$ cat config.mk
export PLATFORM = asap7
export DESIGN_NAME = operate_issue
export DESIGN_NICKNAME = d
export VERILOG_FILES = /design/src/rtl/operate_pkg.sv /design/src/rtl/operate_issue_cc_gen.sv /design/src/rtl/operate_issue.sv
export SDC_FILE = /design/constraint.sdc
export NUM_CORES = 1
export LEC_CHECK = 0
export BUFFER_PORTS_ARGS = -buffer_cell BUFx2_ASAP7_75t_R
export CORE_AREA = 1.2 1.2 13.2 13.4
export CORNER = TC
export DETAILED_ROUTE_END_ITERATION = 10
export DIE_AREA = 0 0 14.4 14.6
export PLACE_DENSITY = 0.77
export REMOVE_ABC_BUFFERS = 1
export SLEW_MARGIN = 30
export SYNTH_ARGS = -nofsm -noshare
export SYNTH_HDL_FRONTEND = slang
export SYNTH_SLANG_ARGS = --single-unit
$ cat constraint.sdc
# times in ps, capacitances in fF
create_clock -name clk -period 285 [get_ports clk]
set_clock_uncertainty 15 [all_clocks]
set_input_delay 0 -clock clk [delete_from_list [all_inputs] [get_ports clk]]
set_output_delay 0 -clock clk [all_outputs]
set_load 1 [all_outputs]
$ cat src/rtl/operate_pkg.sv
// operate_pkg
// Shared definitions for the LC-3b operate-instruction issue path: the
// instruction opcodes, the ALU operation codes (the same encoding the ALU
// and its input mux use), the sequencer state encoding, and a decode
// helper that turns an instruction word plus its second register operand
// into the ALU controls.
package operate_pkg;

    localparam logic [3:0] OP_ADD = 4'b0001;
    localparam logic [3:0] OP_AND = 4'b0101;
    localparam logic [3:0] OP_XOR = 4'b1001;
    localparam logic [3:0] OP_SHF = 4'b1101;

    typedef enum logic [2:0] {
        ALU_ADD   = 3'd0,
        ALU_AND   = 3'd1,
        ALU_NOT   = 3'd2,
        ALU_XOR   = 3'd3,
        ALU_LSHF  = 3'd4,
        ALU_RSHFL = 3'd5,
        ALU_RSHFA = 3'd6,
        ALU_ZERO  = 3'd7
    } alu_op_t;

    typedef enum logic [1:0] {
        ST_IDLE = 2'd0,
        ST_READ = 2'd1,
        ST_EXEC = 2'd2,
        ST_WB   = 2'd3
    } state_t;

    typedef struct packed {
        logic        supported;
        alu_op_t     op;
        logic [15:0] in2;
        logic [3:0]  shift;
    } decode_t;

    // Anything that is not a recognised operate encoding comes back with
    // supported=0 and the ALU told to produce zero.
    function automatic decode_t decode(input logic [15:0] ir, input logic [15:0] opb);
        decode_t     d;
        logic [15:0] imm5;
        logic [15:0] src2;
        imm5        = {{11{ir[4]}}, ir[4:0]};
        src2        = ir[5] ? imm5 : opb;
        d.supported = 1'b0;
        d.op        = ALU_ZERO;
        d.in2       = 16'h0000;
        d.shift     = 4'h0;
        case (ir[15:12])
            OP_ADD: begin
                d.supported = 1'b1;
                d.op        = ALU_ADD;
                d.in2       = src2;
            end
            OP_AND: begin
                d.supported = 1'b1;
                d.op        = ALU_AND;
                d.in2       = src2;
            end
            OP_XOR: begin
                // XOR with immediate all-ones is the NOT encoding.
                d.supported = 1'b1;
                d.in2       = src2;
                d.op        = (ir[5] && (ir[4:0] == 5'b11111)) ? ALU_NOT : ALU_XOR;
            end
            OP_SHF: begin
                d.shift = ir[3:0];
                case (ir[5:4])
                    2'b00: begin
                        d.supported = 1'b1;
                        d.op        = ALU_LSHF;
                    end
                    2'b01: begin
                        d.supported = 1'b1;
                        d.op        = ALU_RSHFL;
                    end
                    2'b11: begin
                        d.supported = 1'b1;
                        d.op        = ALU_RSHFA;
                    end
                    default: begin
                        d.supported = 1'b0;
                        d.op        = ALU_ZERO;
                    end
                endcase
            end
            default: begin
                d.supported = 1'b0;
                d.op        = ALU_ZERO;
            end
        endcase
        return d;
    endfunction

endpackage

$ cat src/rtl/operate_issue_cc_gen.sv
// cc_gen
// Combinational N/Z/P condition-code generator for a 16-bit value.
// Ports:
//   value  in  16  value being written to a register
//   n      out  1  value is negative
//   z      out  1  value is zero
//   p      out  1  value is strictly positive
module cc_gen
    import operate_pkg::*;
(
    input  logic [15:0] value,
    output logic        n,
    output logic        z,
    output logic        p
);

    always_comb begin
        n = value[15];
        z = (value == 16'h0000);
        p = ~value[15] & (value != 16'h0000);
    end

endmodule

$ cat src/rtl/operate_issue.sv
// operate_issue
// Four-cycle issue/write-back sequencer for LC-3b operate instructions
// (ADD, AND, XOR/NOT, SHF). One instruction is accepted in IDLE, its
// operands are read in READ, the ALU is driven in EXEC and the result is
// written back with condition codes in WB.
// Ports:
//   clk, rst_n            clock, asynchronous active-low reset
//   inst_valid/ready/inst instruction handshake (ready only in IDLE)
//   rf_raddr1/2, rf_rdata1/2  register-file read port (combinational data)
//   alu_in1/in2/op/shift  ALU controls, live in EXEC, held otherwise
//   alu_out               ALU result
//   rf_we/waddr/wdata     register-file write port, pulsed in WB
//   cc_n/z/p              condition codes
//   done, err             retire pulses for supported / unsupported
module operate_issue
    import operate_pkg::*;
(
    input  logic        clk,
    input  logic        rst_n,
    input  logic        inst_valid,
    output logic        inst_ready,
    input  logic [15:0] inst,
    output logic [2:0]  rf_raddr1,
    output logic [2:0]  rf_raddr2,
    input  logic [15:0] rf_rdata1,
    input  logic [15:0] rf_rdata2,
    output logic [15:0] alu_in1,
    output logic [15:0] alu_in2,
    output logic [2:0]  alu_op,
    output logic [3:0]  alu_shift,
    input  logic [15:0] alu_out,
    output logic        rf_we,
    output logic [2:0]  rf_waddr,
    output logic [15:0] rf_wdata,
    output logic        cc_n,
    output logic        cc_z,
    output logic        cc_p,
    output logic        done,
    output logic        err
);

    state_t      state;
    state_t      state_next;
    logic [15:0] ir;
    logic [15:0] opa;
    logic [15:0] opb;
    logic [15:0] res;
    decode_t     dec;

    logic [15:0] hold_in1;
    logic [15:0] hold_in2;
    logic [2:0]  hold_op;
    logic [3:0]  hold_shift;

    logic        gen_n;
    logic        gen_z;
    logic        gen_p;

    // ir is stable from READ through WB, so the decode is valid in EXEC
    // and still valid in WB for the supported/unsupported split.
    assign dec = decode(ir, opb);

    assign rf_raddr1 = ir[8:6];
    assign rf_raddr2 = ir[2:0];
    assign rf_waddr  = ir[11:9];
    assign rf_wdata  = res;

    // alu_out is exactly the value captured into res at the end of EXEC,
    // so flags computed from it here are the flags of res, available in
    // the WB cycle itself.
    cc_gen u_cc_gen (
        .value (alu_out),
        .n     (gen_n),
        .z     (gen_z),
        .p     (gen_p)
    );

    always_ff @(posedge clk or negedge rst_n) begin
        if (!rst_n) begin
            state <= ST_IDLE;
        end else begin
            state <= state_next;
        end
    end

    always_comb begin
        state_next = state;
        case (state)
            ST_IDLE: if (inst_valid) state_next = ST_READ;
            ST_READ: state_next = ST_EXEC;
            ST_EXEC: state_next = ST_WB;
            ST_WB:   state_next = ST_IDLE;
            default: state_next = ST_IDLE;
        endcase
    end

    always_comb begin
        inst_ready = (state == ST_IDLE);
        rf_we      = 1'b0;
        done       = 1'b0;
        err        = 1'b0;
        alu_in1    = hold_in1;
        alu_in2    = hold_in2;
        alu_op     = hold_op;
        alu_shift  = hold_shift;
        case (state)
            ST_EXEC: begin
                alu_in1   = opa;
                alu_in2   = dec.in2;
                alu_op    = dec.op;
                alu_shift = dec.shift;
            end
            ST_WB: begin
                rf_we = dec.supported;
                done  = dec.supported;
                err   = ~dec.supported;
            end
            default: begin
                rf_we = 1'b0;
            end
        endcase
    end

    // Datapath capture: instruction on accept, operands in READ, result
    // and the ALU controls (for holding outside EXEC) in EXEC.
    always_ff @(posedge clk or negedge rst_n) begin
        if (!rst_n) begin
            ir         <= 16'h0000;
            opa        <= 16'h0000;
            opb        <= 16'h0000;
            res        <= 16'h0000;
            hold_in1   <= 16'h0000;
            hold_in2   <= 16'h0000;
            hold_op    <= 3'd0;
            hold_shift <= 4'h0;
        end else begin
            case (state)
                ST_IDLE: begin
                    if (inst_valid) ir <= inst;
                end
                ST_READ: begin
                    opa <= rf_rdata1;
                    opb <= rf_rdata2;
                end
                ST_EXEC: begin
                    res        <= alu_out;
                    hold_in1   <= opa;
                    hold_in2   <= dec.in2;
                    hold_op    <= dec.op;
                    hold_shift <= dec.shift;
                end
                default: begin
                    res <= res;
                end
            endcase
        end
    end

    // Condition codes change only for a supported instruction, on the edge
    // that enters WB; a reset in the middle of an instruction restores Z.
    always_ff @(posedge clk or negedge rst_n) begin
        if (!rst_n) begin
            cc_n <= 1'b0;
            cc_z <= 1'b1;
            cc_p <= 1'b0;
        end else if ((state == ST_EXEC) && dec.supported) begin
            cc_n <= gen_n;
            cc_z <= gen_z;
            cc_p <= gen_p;
        end
    end

endmodule

$ cat asap7_excerpts/config.mk
# From asap7/config.mk (excerpt)
# The design's config.mk overrides what is set with ?=.
export DONT_USE_CELLS          = *x1p*_ASAP7* *xp*_ASAP7*
export DONT_USE_CELLS          += SDF* ICG*
export IO_PLACER_H             ?= M4
export IO_PLACER_V             ?= M5
export PLACE_DENSITY ?= 0.60
export MIN_ROUTING_LAYER       ?= M2
export MIN_CLK_ROUTING_LAYER   ?= M4
export MAX_ROUTING_LAYER       ?= M7
$ cat asap7_excerpts/tech.lef
# From asap7/lef/asap7_tech_1x_201209.lef (excerpt)
LAYER M1
  TYPE ROUTING ;
  DIRECTION VERTICAL ;
  PITCH 0.036 ;
  WIDTH 0.018 ;
END M1
LAYER M2
  TYPE ROUTING ;
  DIRECTION HORIZONTAL ;
  WIDTH 0.018 ;
  PITCH 0.045 0.036 ;
END M2
LAYER M3
  TYPE ROUTING ;
  DIRECTION VERTICAL ;
  PITCH 0.036 ;
  WIDTH 0.018 ;
END M3
LAYER M4
  TYPE ROUTING ;
  DIRECTION HORIZONTAL ;
  PITCH 0.048 ;
  WIDTH 0.024 ;
END M4
LAYER M5
  TYPE ROUTING ;
  DIRECTION VERTICAL ;
  PITCH 0.048 ;
  WIDTH 0.024 ;
END M5
LAYER M6
  TYPE ROUTING ;
  DIRECTION HORIZONTAL ;
  PITCH 0.064 ;
  WIDTH 0.032 ;
END M6
LAYER M7
  TYPE ROUTING ;
  DIRECTION VERTICAL ;
  PITCH 0.064 ;
  WIDTH 0.032 ;
  TYPE ROUTING ;
  DIRECTION VERTICAL ;
END M7
# From asap7/lef/asap7sc7p5t_28_R_1x_220121a.lef (excerpt)
SITE asap7sc7p5t
  CLASS CORE ;
  SIZE 0.054 BY 0.270 ;
END asap7sc7p5t
$ cat asap7_excerpts/setRC.tcl
# From asap7/setRC.tcl (excerpt)
# kohm/um and fF/um, for estimates until the routed wires are extracted.
set_layer_rc -layer M2 -resistance 4.62311E-02 -capacitance 1.84542E-01
set_layer_rc -layer M3 -resistance 3.63251E-02 -capacitance 1.53955E-01
set_layer_rc -layer M4 -resistance 2.03083E-02 -capacitance 1.89434E-01
set_layer_rc -layer M5 -resistance 1.93005E-02 -capacitance 1.71593E-01
set_layer_rc -layer M6 -resistance 1.18619E-02 -capacitance 1.76146E-01
set_layer_rc -layer M7 -resistance 1.25311E-02 -capacitance 1.47030E-01
set_wire_rc -signal -resistance 3.23151E-02 -capacitance 1.73323E-01
set_wire_rc -clock -resistance 5.13971E-02 -capacitance 1.44549E-01
$ cat asap7_excerpts/cells.lib
/* Excerpt of the cell library that the flow read, with its values unchanged. Cells: for some kinds
   of gate, the type with the most total area after synthesis (run 1). It also covers part of the
   worst setup path after synthesis (run 1). Delay tables are given for some arcs of that path, cut
   to the rows and columns near its slews and loads. Of an arc's conditions, only those that set its
   delay on the path are kept. Further tables are examples, with their first few index points only.
   All files have the units and conditions of the first. Everything else is left out. */
/* asap7/lib/NLDM/asap7sc7p5t_AO_RVT_TT_nldm_211120.lib.gz */
library (asap7sc7p5t_AO_RVT_TT_nldm_211120) {
  delay_model : table_lookup;
  capacitive_load_unit (1,ff);
  leakage_power_unit : "1pW";
  time_unit : "1ps";
  voltage_unit : "1V";
  nom_temperature : 25;
  nom_voltage : 0.7;
  operating_conditions (PVT_0P7V_25C) {
    process : 1;
    temperature : 25;
    voltage : 0.7;
  }
  lu_table_template (delay_template_7x7_x1) {
    variable_1 : input_net_transition;
    variable_2 : total_output_net_capacitance;
  }
  power_lut_template (power_template_7x7_x1) {
    variable_1 : input_transition_time;
    variable_2 : total_output_net_capacitance;
  }
  cell (AO21x1_ASAP7_75t_R) {
    area : 0.08748;
    leakage_power () {
      value : 121.333;
    }
    pin (Y) {
      direction : output;
      function : "(A1 * A2) + (B)";
      max_capacitance : 46.08;
      internal_power () {
        related_pin : "B";
        when : "(!A1 * !A2)";
        rise_power (power_template_7x7_x1) {
          index_1 ("5, 10, 20");
          index_2 ("0.72, 1.44, 2.88");
          values ( \
            "0.101072, 0.105126, 0.108445", \
            "0.096912, 0.100737, 0.104178", \
            "0.092836, 0.0960597, 0.100402" \
          );
        }
      }
    }
    pin (A1) {
      direction : input;
      capacitance : 0.556025;
    }
    pin (A2) {
      direction : input;
      capacitance : 0.57002;
    }
    pin (B) {
      direction : input;
      capacitance : 0.570737;
    }
  }
  cell (AO21x2_ASAP7_75t_R) {
    area : 0.10206;
    pin (Y) {
      direction : output;
      function : "(A1 * A2) + (B)";
      max_capacitance : 92.16;
      timing () {
        related_pin : "B";
        timing_sense : positive_unate;
        timing_type : combinational;
        when : "(!A1 * A2)";
        cell_fall (delay_template_7x7_x1) {
          index_1 ("10, 20, 40");
          index_2 ("1.44, 2.88, 5.76");
          values ( \
            "26.6295, 30.1124, 35.8648", \
            "29.1894, 32.6963, 38.4512", \
            "34.1224, 37.5864, 43.2999" \
          );
        }
      }
    }
    pin (A1) {
      direction : input;
      capacitance : 0.556339;
    }
    pin (A2) {
      direction : input;
      capacitance : 0.5718;
    }
    pin (B) {
      direction : input;
      capacitance : 0.572446;
    }
  }
}
/* asap7/lib/NLDM/asap7sc7p5t_INVBUF_RVT_TT_nldm_220122.lib.gz */
library (asap7sc7p5t_INVBUF_RVT_TT_nldm_211120) {
  lu_table_template (delay_template_7x7_x1) {
    variable_1 : input_net_transition;
    variable_2 : total_output_net_capacitance;
  }
  cell (BUFx12f_ASAP7_75t_R) {
    area : 0.26244;
    pin (Y) {
      direction : output;
      function : "A";
      max_capacitance : 368.64;
      timing () {
        related_pin : "A";
        timing_sense : positive_unate;
        timing_type : combinational;
        cell_fall (delay_template_7x7_x1) {
          index_1 ("20, 40");
          index_2 ("5.76, 11.52, 23.04");
          values ( \
            "21.6225, 23.9807, 27.9103", \
            "27.5888, 30.0249, 34.0631" \
          );
        }
      }
    }
    pin (A) {
      direction : input;
      capacitance : 2.34288;
    }
  }
}
/* asap7/lib/NLDM/asap7sc7p5t_OA_RVT_TT_nldm_211120.lib.gz */
library (asap7sc7p5t_OA_RVT_TT_nldm_211120) {
  lu_table_template (delay_template_7x7_x1) {
    variable_1 : input_net_transition;
    variable_2 : total_output_net_capacitance;
  }
  cell (OAI22x1_ASAP7_75t_R) {
    area : 0.1458;
    pin (Y) {
      direction : output;
      function : "(!A1 * !A2) + (!B1 * !B2)";
      max_capacitance : 46.08;
      timing () {
        related_pin : "B1";
        timing_sense : negative_unate;
        timing_type : combinational;
        when : "(A1 * A2 * !B2)";
        cell_rise (delay_template_7x7_x1) {
          index_1 ("10, 20, 40");
          index_2 ("1.44, 2.88");
          values ( \
            "16.3431, 21.9972", \
            "18.9829, 24.6691", \
            "23.5159, 29.8229" \
          );
        }
      }
    }
    pin (A1) {
      direction : input;
      capacitance : 1.07027;
    }
    pin (A2) {
      direction : input;
      capacitance : 1.2082;
    }
    pin (B1) {
      direction : input;
      capacitance : 0.978748;
    }
    pin (B2) {
      direction : input;
      capacitance : 1.12179;
    }
  }
}
/* asap7/lib/NLDM/asap7sc7p5t_SEQ_RVT_TT_nldm_220123.lib */
library (asap7sc7p5t_SEQ_RVT_TT_nldm_220123) {
  lu_table_template (delay_template_7x7) {
    variable_1 : input_net_transition;
    variable_2 : total_output_net_capacitance;
  }
  power_lut_template (passive_power_template_7x1) {
    variable_1 : input_transition_time;
  }
  cell (DFFASRHQNx1_ASAP7_75t_R) {
    area : 0.37908;
    leakage_power () {
      value : 288.555;
    }
    pin (QN) {
      direction : output;
      function : "IQN";
      max_capacitance : 46.08;
      timing () {
        related_pin : "CLK";
        timing_sense : non_unate;
        timing_type : rising_edge;
        cell_rise (delay_template_7x7) {
          index_1 ("5, 10");
          index_2 ("2.88, 5.76");
          values ( \
            "65.0016, 79.1087", \
            "66.7304, 80.8384" \
          );
        }
      }
    }
    pin (CLK) {
      direction : input;
      capacitance : 0.462899;
      internal_power () {
        when : "(!D * !RESETN * !SETN * !QN)";
        rise_power (passive_power_template_7x1) {
          index_1 ("5, 10");
          values ( \
            "0.267014, 0.264108" \
          );
        }
      }
    }
    pin (D) {
      direction : input;
      capacitance : 0.561679;
    }
    pin (RESETN) {
      direction : input;
      capacitance : 0.73979;
    }
    pin (SETN) {
      direction : input;
      capacitance : 1.07945;
    }
    ff (IQN,IQNN) {
      clear : "!SETN";
      clocked_on : "CLK";
      next_state : "!D";
      preset : "!RESETN";
    }
  }
}
/* asap7/lib/NLDM/asap7sc7p5t_SIMPLE_RVT_TT_nldm_211120.lib.gz */
library (asap7sc7p5t_SIMPLE_RVT_TT_nldm_211120) {
  lu_table_template (delay_template_7x7_x1) {
    variable_1 : input_net_transition;
    variable_2 : total_output_net_capacitance;
  }
  cell (NOR2x1_ASAP7_75t_R) {
    area : 0.08748;
    leakage_power () {
      value : 82.0628;
    }
    pin (Y) {
      direction : output;
      function : "(!A * !B)";
      max_capacitance : 46.08;
    }
    pin (A) {
      direction : input;
      capacitance : 1.00136;
    }
    pin (B) {
      direction : input;
      capacitance : 1.01718;
    }
  }
  cell (NOR2x2_ASAP7_75t_R) {
    area : 0.1458;
    pin (Y) {
      direction : output;
      function : "(!A * !B)";
      max_capacitance : 92.16;
      timing () {
        related_pin : "B";
        timing_sense : negative_unate;
        timing_type : combinational;
        cell_fall (delay_template_7x7_x1) {
          index_1 ("40, 80");
          index_2 ("1.44, 2.88");
          values ( \
            "15.4181, 19.7415", \
            "20.3562, 26.1443" \
          );
        }
      }
    }
    pin (A) {
      direction : input;
      capacitance : 1.93079;
    }
    pin (B) {
      direction : input;
      capacitance : 2.05083;
    }
  }
  cell (OR5x1_ASAP7_75t_R) {
    area : 0.11664;
    pin (Y) {
      direction : output;
      function : "(A) + (B) + (C) + (D) + (E)";
      max_capacitance : 46.08;
      timing () {
        related_pin : "E";
        timing_sense : positive_unate;
        timing_type : combinational;
        cell_fall (delay_template_7x7_x1) {
          index_1 ("10, 20, 40");
          index_2 ("0.72, 1.44");
          values ( \
            "46.5301, 51.051", \
            "48.4148, 52.9409", \
            "51.6454, 56.1852" \
          );
        }
      }
    }
    pin (A) {
      direction : input;
      capacitance : 0.516661;
    }
    pin (B) {
      direction : input;
      capacitance : 0.469667;
    }
    pin (C) {
      direction : input;
      capacitance : 0.468006;
    }
    pin (D) {
      direction : input;
      capacitance : 0.468636;
    }
    pin (E) {
      direction : input;
      capacitance : 0.505944;
    }
  }
}
Use of the excerpt's cells after synthesis (run 1)
Cells by type
  DFFASRHQNx1: count 108, area 40.941 um^2
  AO21x1: count 68, area 5.949 um^2
  NOR2x1: count 49, area 4.287 um^2
  OAI22x1: count 21, area 3.062 um^2
  OR5x1: count 3, area 0.350 um^2
  BUFx12f: count 1, area 0.262 um^2
  NOR2x2: count 1, area 0.146 um^2
  AO21x2: count 1, area 0.102 um^2
  types not in the excerpt (22): count 168, area 13.953 um^2
  all cells: count 420, area 69.051 um^2

Worst setup path after synthesis (run 1), arc by arc
Ideal clock, no wire load.
Launch
  path type: reg2reg
  clock arrival at the launching flip-flop: 0.0 ps
Arcs
  DFFASRHQNx1: pins CLK->QN, edge in and out rise->rise, slew at the input 0.0 ps, output load 4.94 fF, arc delay 73.4 ps
  NOR2x2: pins B->Y, edge in and out rise->fall, slew at the input 56.5 ps, output load 2.41 fF, arc delay 20.8 ps
  OR5x1: pins E->Y, edge in and out fall->fall, slew at the input 22.4 ps, output load 1.20 fF, arc delay 51.8 ps
  BUFx6f: pins A->Y, edge in and out fall->fall, slew at the input 20.0 ps, output load 5.05 fF, arc delay 22.9 ps
  AO21x2: pins B->Y, edge in and out fall->fall, slew at the input 10.6 ps, output load 4.30 fF, arc delay 33.1 ps
  BUFx12f: pins A->Y, edge in and out fall->fall, slew at the input 21.3 ps, output load 9.79 fF, arc delay 23.7 ps
  OAI22x1: pins B1->Y, edge in and out fall->rise, slew at the input 11.3 ps, output load 1.56 fF, arc delay 17.2 ps
End of the path
  arrival time: 242.8 ps
  required time: 243.4 ps
  setup slack: 0.5 ps

==> results of run 1 <==
-- per-layer routing --
layer  up-vias  GRT usage  share of wire
M7           -          0              0
M6           0          0              0
M5           0     0.0501          0.060
M4         113     0.0231          0.096
M3         490      0.200           0.54
M2        3464      0.202           0.30
M1        2401          -              -
-- flip-flops by register name, summed over array words and instances, names as in the netlist --
signal	flops
cc_n	1
ir	16
rf_wdata	16
hold_shift	4
hold_in2	16
opa	16
hold_op	3
cc_p	1
hold_in1	16
opb	16
cc_z	1
state	2
-- repair_timing --
item | CTS | global route
hold endpoints to repair | 176 | 65
endpoints found under the setup margin | 42 | 45
gates cloned | 1 | 3
pin swaps | 2 | 10
hold buffers | 155 | 143
setup buffers | 11 | 12
gates resized for setup | 29 | 42
-- power by group --
| part | switching [uW] | total (uW) | internal (uW) |
|---|---|---|---|
| sequential | 129 | 859 | 730 |
| combinational | 663 | 1460 | 793 |
| clock | 146 | 260 | 114 |
| total | 938 | 2570 | 1640 |
-- cell families (layout without fill, tap and decap cells) --
logic type                Yosys count  after routing
AOI/OAI and AO/OA                 116            117
buffers and inverters              73            530
and+or+nand+nor                   121            121
DFF                               108            108
other                               1            108
xor gates and xnor gates            1              1
-- worst reg2reg max path: stages, from the launching register on --
cell,delay [ps]
DFFASRHQNx1,73
BUFx3,29
BUFx3,23
OR4x1,39
OR3x1,35
BUFx2,22
OAI22x1,13
BUFx2,21
-- placed cells by master, fill, tap and decap left out, types with 16 or more instances in the layout --
cell	instances
BUFx2	395
OAI22x1	21
AOI21x1	16
TIEHIx1	108
AND3x1	34
INVx1	33
AND2x2	19
BUFx3	69
NOR2x1	49
DFFASRHQNx1	108
AO21x1	68
-- final cells by class --
type | instances | area [um^2] | area share
clock buffer | 14 | 1.72 | 0.0152
clock inverter | 2 | 0.175 | 0.00155
inverter | 36 | 1.62 | 0.0143
multi-input combinational | 239 | 23.8 | 0.211
sequential | 108 | 40.9 | 0.363
tap | 88 | 2.57 | 0.0227
tie | 108 | 4.72 | 0.0418
timing repair buffer | 478 | 37.4 | 0.331
-- metrics by stage --
| stage | setup WS, ps | hold slack, ps | total power [uW] | util | instances |
|---|---|---|---|---|---|
| final | -43.2 | 1.72 | 2570 | 0.796 | 1073 |
| after global routing | -53.4 | 1.15 | 2660 | 0.796 | 1073 |
| after CTS | -43.2 | -53.6 | 2360 | 0.704 | 915 |
| after detailed placement | 25.1 | 0.294 | 1910 | 0.599 | 732 |
| after global placement | 30.6 | -0.231 | 1890 | 0.599 | 732 |
| after floorplan | -131 | -41.7 | 1570 | - | 490 |
-- worst min-delay path by stage --
stage,from,endpoint,slack [ps],depth (start not counted)
6_report,rf_rdata1[0],opa[0],2,6
3_5_place_dp,rst_n,hold_in1[13],0.3,1
4_1_cts,alu_out[10],rf_wdata[10],-54,3
2_1_floorplan,rst_n,cc_z,-42,0
3_3_place_gp,rst_n,hold_in1[13],-0.2,1
5_1_grt,rf_rdata1[0],opa[0],1,6
==> out/summary.txt, run 1 <==
Top FF cell, synth = DFFASRHQNx1
reg2reg start = state[1]
Worst setup EP type = output port
largest fanout on the critical path = 6
Vias = 6468
Final #Nets = 1047
Leakage = 0.0825 uW
setup TNS = -794 ps
Vias/cell = 6.03
Clock transition at path regs = 30 ps
warnings from Yosys = 1
Wirelength per Cell = 1.86 um
total track usage = 0.0970
Reg2Reg Depth = 7
flop2flop setup slack = 3 ps
XOR/XNOR Fraction of Synth Area = 0.00232
Starting Density = 0.487
Max-cap violations = 0
first-pass GRT wire length = 2640 um
I/O pins = 138
first-pass iteration count of the detailed router = 4
Core ar. = 142 um^2
outcome = finished, violations left
pwr/cell area = 22800 mW/mm^2
Die W = 14.4 um
Max VDD drop = 6.46 mV
worst slew pin tran = 140 ps
post-synthesis sequential area ratio = 0.593
TritonCTS clock tree = built
violated checks = setup timing
root buf cell = BUFx4
Startpoint Class = flop
Synth area leaders = DFFASRHQNx1 59%, AO21x1 8.6%, NOR2x1 6.2%, OAI22x1 4.4%, AND3x1 4.4%
Worst Setup EP = alu_in2[4]
largest family of logic cells by synthesized area = compound AO/OA/AOI/OAI gates
H-tree depth = 3
RePlAce Congestion = 0.562
min-delay worst type = input port to flop
# diodes = 0
CTS Buf Count = 9
CP Class = flop to output port
RSZ-0062 raised after global routing = yes
Final Cycle Share = 1.15
Stages on worst setup path = 5
fin area = 113 um^2
Synth top cells by count = 108 x DFFASRHQNx1, 68 x AO21x1, 49 x NOR2x1, 36 x INVx1, 35 x AND3x1
Yosys reg bits = 108
standard-cell rows = 44
CP Buf/Inv Count = 1
relative slew slack = 0.562
count leader, synth = DFFASRHQNx1
worst reg2reg endpoint = cc_p
synthesized instance count = 420
crit path cell chain = NOR2x2 > OR5x1 > AO21x2 > OAI22x1 > BUFx3
adder-cell share of the synthesized area = 0
dpl hpwl = 1100 um
CP arrival = 313 ps
WL final = 1990 um
Longest Clk Path Bufs = 2
DRT M2 WL = 602 um
post-synth top area cell = DFFASRHQNx1
Mapped Area = 69.1 um^2
final hold violation count = 0
critical path's slowest cell = DFFASRHQNx1
Fillers = 605
share of Yosys cell area claimed by the top area cell type = 0.593
Tmin final = 328 ps
M3 wire len = 1080 um
share of layout cells above drive strength 1 = 0.542
vias in the first global route = 5561
Placed Area = 84.9 um^2
area share of and/or/nand/nor cells after synthesis = 0.159
DIE HEIGHT = 14.6 um
Mean Syn Cell Area = 0.164 um^2
Synth cell types = 30
ANT nets after route = 0
die area = 210 um^2
maximum clock frequency = 3.05 GHz
M4 wire length = 191 um
asr flop ratio synth = 1.00
Slew Limit Fails = 0
Final setup viols = 34
clk sinks = 108
Compound-Gate Fraction of Synth Area = 0.176
max incr delay on CP = 73 ps
Overflow after GRT = 0
later-pin clock latency in the skew report = 67 ps
largest net degree at the start of global routing = 45
initial DRC count = 147
critical path's top delay family = simple AND/OR/NAND/NOR gates
I/O Buffers = 137
drt drc = 0
crit path launch = ir[14]
area grow syn2layout = 63.5%
setup ws final = -43.2 ps
Critical Path RT = 270 ps
No activity file was read; power rests on OpenSTA's default activity.
==> run 2: changes to the inputs <==
--- a/config.mk
+++ b/config.mk
@@ -6,12 +6,13 @@
 export NUM_CORES = 1
 export LEC_CHECK = 0
 export BUFFER_PORTS_ARGS = -buffer_cell BUFx2_ASAP7_75t_R
-export CORE_AREA = 1.2 1.2 13.2 13.4
+export CORE_AREA = 1 1 13 13.2
 export CORNER = TC
 export DETAILED_ROUTE_END_ITERATION = 10
-export DIE_AREA = 0 0 14.4 14.6
+export DIE_AREA = 0 0 14 14.2
 export PLACE_DENSITY = 0.77
 export REMOVE_ABC_BUFFERS = 1
+export SETUP_SLACK_MARGIN = 15.0
 export SLEW_MARGIN = 30
 export SYNTH_ARGS = -nofsm -noshare
 export SYNTH_HDL_FRONTEND = slang
==> out/summary.txt, run 2 (synthesis results as in run 1) <==
Startpoint Class = flop
Max VDD drop = 6.50 mV (+0.49%)
RePlAce Congestion = 0.574 (+2.2%)
dpl hpwl = 1060 um (-3.5%)
largest net degree at the start of global routing = 39 (-13%)
maximum clock frequency = 3.04 GHz (about the same)
CTS Buf Count = 9 (unchanged)
reg2reg start = state[1]
most frequent cells in the layout = 389 x BUFx2, 108 x DFFASRHQNx1, 108 x TIEHIx1
Most common cell on crit path = BUFx3
crit path cell chain = BUFx3 > OR5x1 > AO21x2 > OAI22x1 > BUFx3
CP Class = flop to output port
CP Buf/Inv Count = 2 (+1)
Hold WS = 1.83 ps (+0.118 ps)
first-pass GRT wire length = 2840 um (+7.6%)
root buf cell = BUFx4
min-delay worst type = input port to flop
Wirelength per Cell = 1.95 um (+5.1%)
most common cell after layout, fill and taps aside = BUFx2
later-pin clock latency in the skew report = 68 ps (about the same)
fin area = 117 um^2 (+3.6%)
Place WS = 1.52 ps (-23.6 ps)
Die W = 14 um (-2.8%)
first-pass iteration count of the detailed router = 4 (unchanged)
NetSw = 969 uW (+3.3%)
Tmin final = 328 ps (+0.199 ps)
hold_sp = rf_rdata2[15]
die area = 199 um^2 (-5.4%)
worst slew pin tran = 153 ps (+13.1 ps)
setup ws final = -43.4 ps (-0.199 ps)
critical path's slowest cell = DFFASRHQNx1
TritonCTS clock tree = built
Comb pwr share = 0.577 (+0.012)
total power = 2650 uW (+3.0%)
DIE HEIGHT = 14.2 um (-2.7%)
sequential share of power = 0.327 (-0.007)
max incr delay on CP = 65 ps (-7 ps)
Critical Path RT = 270 ps (about the same)
largest fanout on the critical path = 6 (unchanged)
# diodes = 0 (unchanged)
Leakage = 0.0892 uW (+8.2%)
initial DRC count = 87 (-41%)
I/O Buffers = 137 (unchanged)
I/O pins = 138 (unchanged)
switching fraction of total power = 0.366 (+0.00109)
Placed Area = 84.9 um^2 (about the same)
final hold violation count = 0 (unchanged)
share of layout cells above drive strength 1 = 0.553 (+0.0104)
M4 wire length = 240 um (+26%)
Longest Clk Path Bufs = 2 (unchanged)
Worst setup EP type = output port
Final #Nets = 1070 (+2.2%)
H-tree depth = 3 (unchanged)
crit path launch = state[1]
vias in the first global route = 5805 (+4.4%)
Core ar. = 142 um^2 (unchanged)
violated checks = setup timing
P_int = 1680 uW (+2.8%)
DRT M2 WL = 615 um (+2.2%)
drt drc = 0 (unchanged)
Vias = 6729 (+4.0%)
outcome = finished, violations left
Vias/cell = 6.14 (+1.9%)
Max-cap violations = 0 (unchanged)
Slew Limit Fails = 0 (unchanged)
M3 wire len = 1150 um (+6.8%)
Starting Density = 0.487 (unchanged)
clock share of power = 0.096 (-0.005)
WL final = 2140 um (+7.4%)
pwr/cell area = 22700 mW/mm^2 (-0.61%)
RSZ-0062 raised after global routing = yes
standard-cell rows = 44 (unchanged)
Overflow after GRT = 0 (unchanged)
Final Cycle Share = 1.15 (about the same)
CP arrival = 313 ps (about the same)
critical path's top delay family = compound AO/OA/AOI/OAI gates
relative slew slack = 0.521 (-0.0411)
Final setup viols = 31 (-8.8%)
area grow syn2layout = 69.4%
Clock transition at path regs = 32 ps (+2 ps)
clk sinks = 108 (unchanged)
total track usage = 0.115 (+0.0177)
ANT nets after route = 0 (unchanged)
-- run 2: per-layer routing --
layer  share of wire  global-route usage
M2              0.29               0.240
M3              0.54               0.238
M4              0.11              0.0259
M7            0.0033                   0
M6                 0                   0
M5             0.058              0.0594
-- run 2: final timing paths --
check	end	slack, ps	cells after the start
worst max-delay path	alu_in2[12]	-43	5
worst min-delay path	opb[15]	2	6
worst max register to register	hold_in2[12]	8	5
worst min register to register	hold_in2[3]	38	1
max in group asynchronous	hold_in1[13]	163	7
min in group asynchronous	hold_shift[3]	14	7
-- run 2: final cells by class --
cell class,instances,area (um^2)
clock buffers,14,1.62
flip-flops and latches,108,40.9
repair buffers,499,41.1
multi-input cells,241,24.2
fillers,522,24.8
well taps,88,2.57
inverters,36,1.63
tie cells,108,4.72
clock inverters,2,0.190
-- run 2: repair_timing --
item                       4_1_cts  5_1_grt
hold endpoints to repair       176       58
setup buffers                   26       10
gates resized for setup         79       40
setup endpoints to repair       62       68
pin swaps                       18       19
cloned                           8        4
hold buffers                   158      148
-- run 2: stage by stage --
stage,setup TNS (ps),std cells,utilization
final,-700,1096,0.825
after detailed placement,0,731,0.599
after CTS,-663,939,0.731
after floorplan,-14167,490,-
after global routing,-1085,1096,0.825
after global placement,0,731,0.599
-- run 2: tightest hold or removal path, delay by kind of cell --
| kind | cells | cell delay, ps |
|---|---|---|
| buf+inv | 5 | 84 |
| compound gates | 1 | 20 |
-- run 2: power groups by stage --
stage | clock [uW] | sequential, uW | combinational, uW
finish | 255 | 866 | 1530
global route | 269 | 875 | 1580
floorplan | 0 | 891 | 679
detailed placement | 0 | 882 | 1030
CTS | 253 | 860 | 1360
global placement | 0 | 877 | 1020
==> run 3: changes to the inputs <==
--- a/config.mk
+++ b/config.mk
@@ -10,6 +10,7 @@
 export CORNER = TC
 export DETAILED_ROUTE_END_ITERATION = 10
 export DIE_AREA = 0 0 14 14.2
+export GPL_TIMING_DRIVEN = 0
 export PLACE_DENSITY = 0.77
 export REMOVE_ABC_BUFFERS = 1
 export SETUP_SLACK_MARGIN = 15.0
==> out/summary.txt, run 3 (synthesis results as in run 1) <==
Tmin final = 342 ps (+13.3 ps)
Hold WS = 4.46 ps (+2.62 ps)
Comb pwr share = 0.574 (-0.003)
Final #Nets = 1074 (+0.37%)
critical path's slowest cell = DFFASRHQNx1
max incr delay on CP = 67 ps (about the same)
Starting Density = 0.487 (unchanged)
Longest Clk Path Bufs = 2 (unchanged)
root buf cell = BUFx4
outcome = finished, violations left
crit path cell chain = BUFx6f > BUFx12f > INVx5 > OR5x2 > AO21x2 > OAI22x1 > BUFx3
P_int = 1720 uW (+2.4%)
hold depth = 6 (unchanged)
largest net degree at the start of global routing = 44 (+13%)
min-delay worst type = input port to flop
RSZ-0062 raised after global routing = yes
sequential share of power = 0.323 (-0.004)
TritonCTS clock tree = built
violated checks = setup timing
standard-cell rows = 44 (unchanged)
WL final = 2140 um (about the same)
crit path launch = state[0]
I/O Buffers = 137 (unchanged)
share of layout cells above drive strength 1 = 0.566 (+0.0136)
drt drc = 0 (unchanged)
largest fanout on the critical path = 6 (unchanged)
ANT nets after route = 0 (unchanged)
clk sinks = 108 (unchanged)
post-route insts no fill = 1100 (+0.36%)
worst reg2reg endpoint = rf_wdata[10]
Core ar. = 142 um^2 (unchanged)
# diodes = 0 (unchanged)
total track usage = 0.115 (about the same)
reg2reg start = state[0]
placed cell count = 729 (-0.27%)
CP Class = flop to output port
Slew Limit Fails = 0 (unchanged)
die area = 199 um^2 (unchanged)
Critical Path RT = 270 ps (about the same)
Leakage = 0.0911 uW (+2.1%)
later-pin clock latency in the skew report = 69 ps (about the same)
Overflow after GRT = 0 (unchanged)
Die W = 14 um (unchanged)
fin area = 118 um^2 (+1.2%)
first-pass GRT wire length = 2850 um (+0.49%)
Reg2Reg Depth = 11 (+6)
flop2flop setup slack = -21 ps (-29 ps)
DIE HEIGHT = 14.2 um (unchanged)
most common cell after layout, fill and taps aside = BUFx2
vias in the first global route = 5836 (+0.53%)
most frequent cells in the layout = 387 x BUFx2, 108 x DFFASRHQNx1, 108 x TIEHIx1
NetSw = 990 uW (+2.2%)
worst slew pin tran = 167 ps (+13.8 ps)
RePlAce Congestion = 0.561 (-2.3%)
Vias/cell = 6.11 (-0.44%)
H-tree depth = 3 (unchanged)
Worst setup EP type = output port
Vias = 6724 (-0.074%)
first-pass iteration count of the detailed router = 4 (unchanged)
CP arrival = 327 ps (+13 ps)
pwr/cell area = 22900 mW/mm^2 (+1.1%)
Placed Area = 85.8 um^2 (+1.1%)
Startpoint Class = flop
switching fraction of total power = 0.365 (-0.000550)
CTS Buf Count = 9 (unchanged)
relative slew slack = 0.478 (-0.0432)
initial DRC count = 118 (+36%)
maximum clock frequency = 2.93 GHz (-3.9%)
I/O pins = 138 (unchanged)
area grow syn2layout = 71.5%
dpl hpwl = 1080 um (+1.3%)
Place WS = -83.8 ps (-85.3 ps)
Final Core Density = 0.835 (+0.0101)
clock share of power = 0.104 (+0.008)
Worst Setup EP = alu_in2[7]
Max-cap violations = 0 (unchanged)
Final Cycle Share = 1.20 (+0.0468)
Max VDD drop = 6.75 mV (+3.9%)
Clock transition at path regs = 30 ps (-2 ps)
Final setup viols = 55 (+77%)
final hold violation count = 0 (unchanged)
Wirelength per Cell = 1.94 um (-0.46%)
setup ws final = -56.8 ps (-13.3 ps)
==> run 3: cell count changes in the layout (fill, tap and decap cells not counted), sizes merged <==
cell / change
BUF: +4
==> run 3: power groups by stage <==
| stage | registers [uW] | logic (uW) | clock network, uW |
|---|---|---|---|
| global placement | 914 | 946 | 0 |
| global route | 886 | 1610 | 293 |
| CTS | 859 | 1400 | 279 |
| detailed placement | 899 | 1040 | 0 |
| floorplan | 891 | 679 | 0 |
| finish | 876 | 1560 | 281 |
==> run 3: per-stage QoR <==
stage | TNS, ps | power (uW)
floorplan | -14167 | 1570
global placement | -25942 | 1860
detailed placement | -6250 | 1940
CTS | -1650 | 2540
global route | -2633 | 2790
finish | -2169 | 2710
==> run 3: repair_timing <==
action                                  CTS  global route
endpoints found under the setup margin  134            76
cloned                                    4             0
pin swaps                                19            22
setup buffers                            43            13
hold endpoints to repair                176            61
hold buffers                            159           138
gates resized for setup                  70            36
==> run 3: area by class of cell <==
cell class	instances	area (um^2)
clock buffers	15	2.01
clock inverters	1	0.0729
fillers	494	23.4
inverters	36	1.71
multi-input cells	241	24.8
flip-flops and latches	108	40.9
well taps	88	2.57
tie cells	108	4.72
repair buffers	502	41.5
repair inverters	1	0.0729
==> run 3: worst max-delay path: cells and delay by family (launching register included) <==
family          cells  cell delay, ps
buf+inv             4              68
compound gates      2              68
flops               1              67
simple gates        1              54
==> run 3: worst min path at each step <==
stage / startpoint / end / slack (ps)
detailed placement: rst_n / hold_in1[2] / 5
global route: rf_rdata2[3] / opb[3] / 2
global placement: inst[15] / ir[15] / 10
CTS: rf_rdata2[11] / opb[11] / -35
floorplan: rst_n / cc_z / -42
finish: inst[11] / ir[11] / 4
==> run 3: routing by layer <==
layer  part of all wire  GRT usage  routed length [um]  vias up
M6                    0          0                   0        0
M4                0.096     0.0281                 206      108
M5                0.051     0.0450                 110        2
M1                    -          -                   -     2458
M3                 0.55      0.251                1180      523
M7                    0          0                   0        -
M2                 0.30      0.235                 640     3633
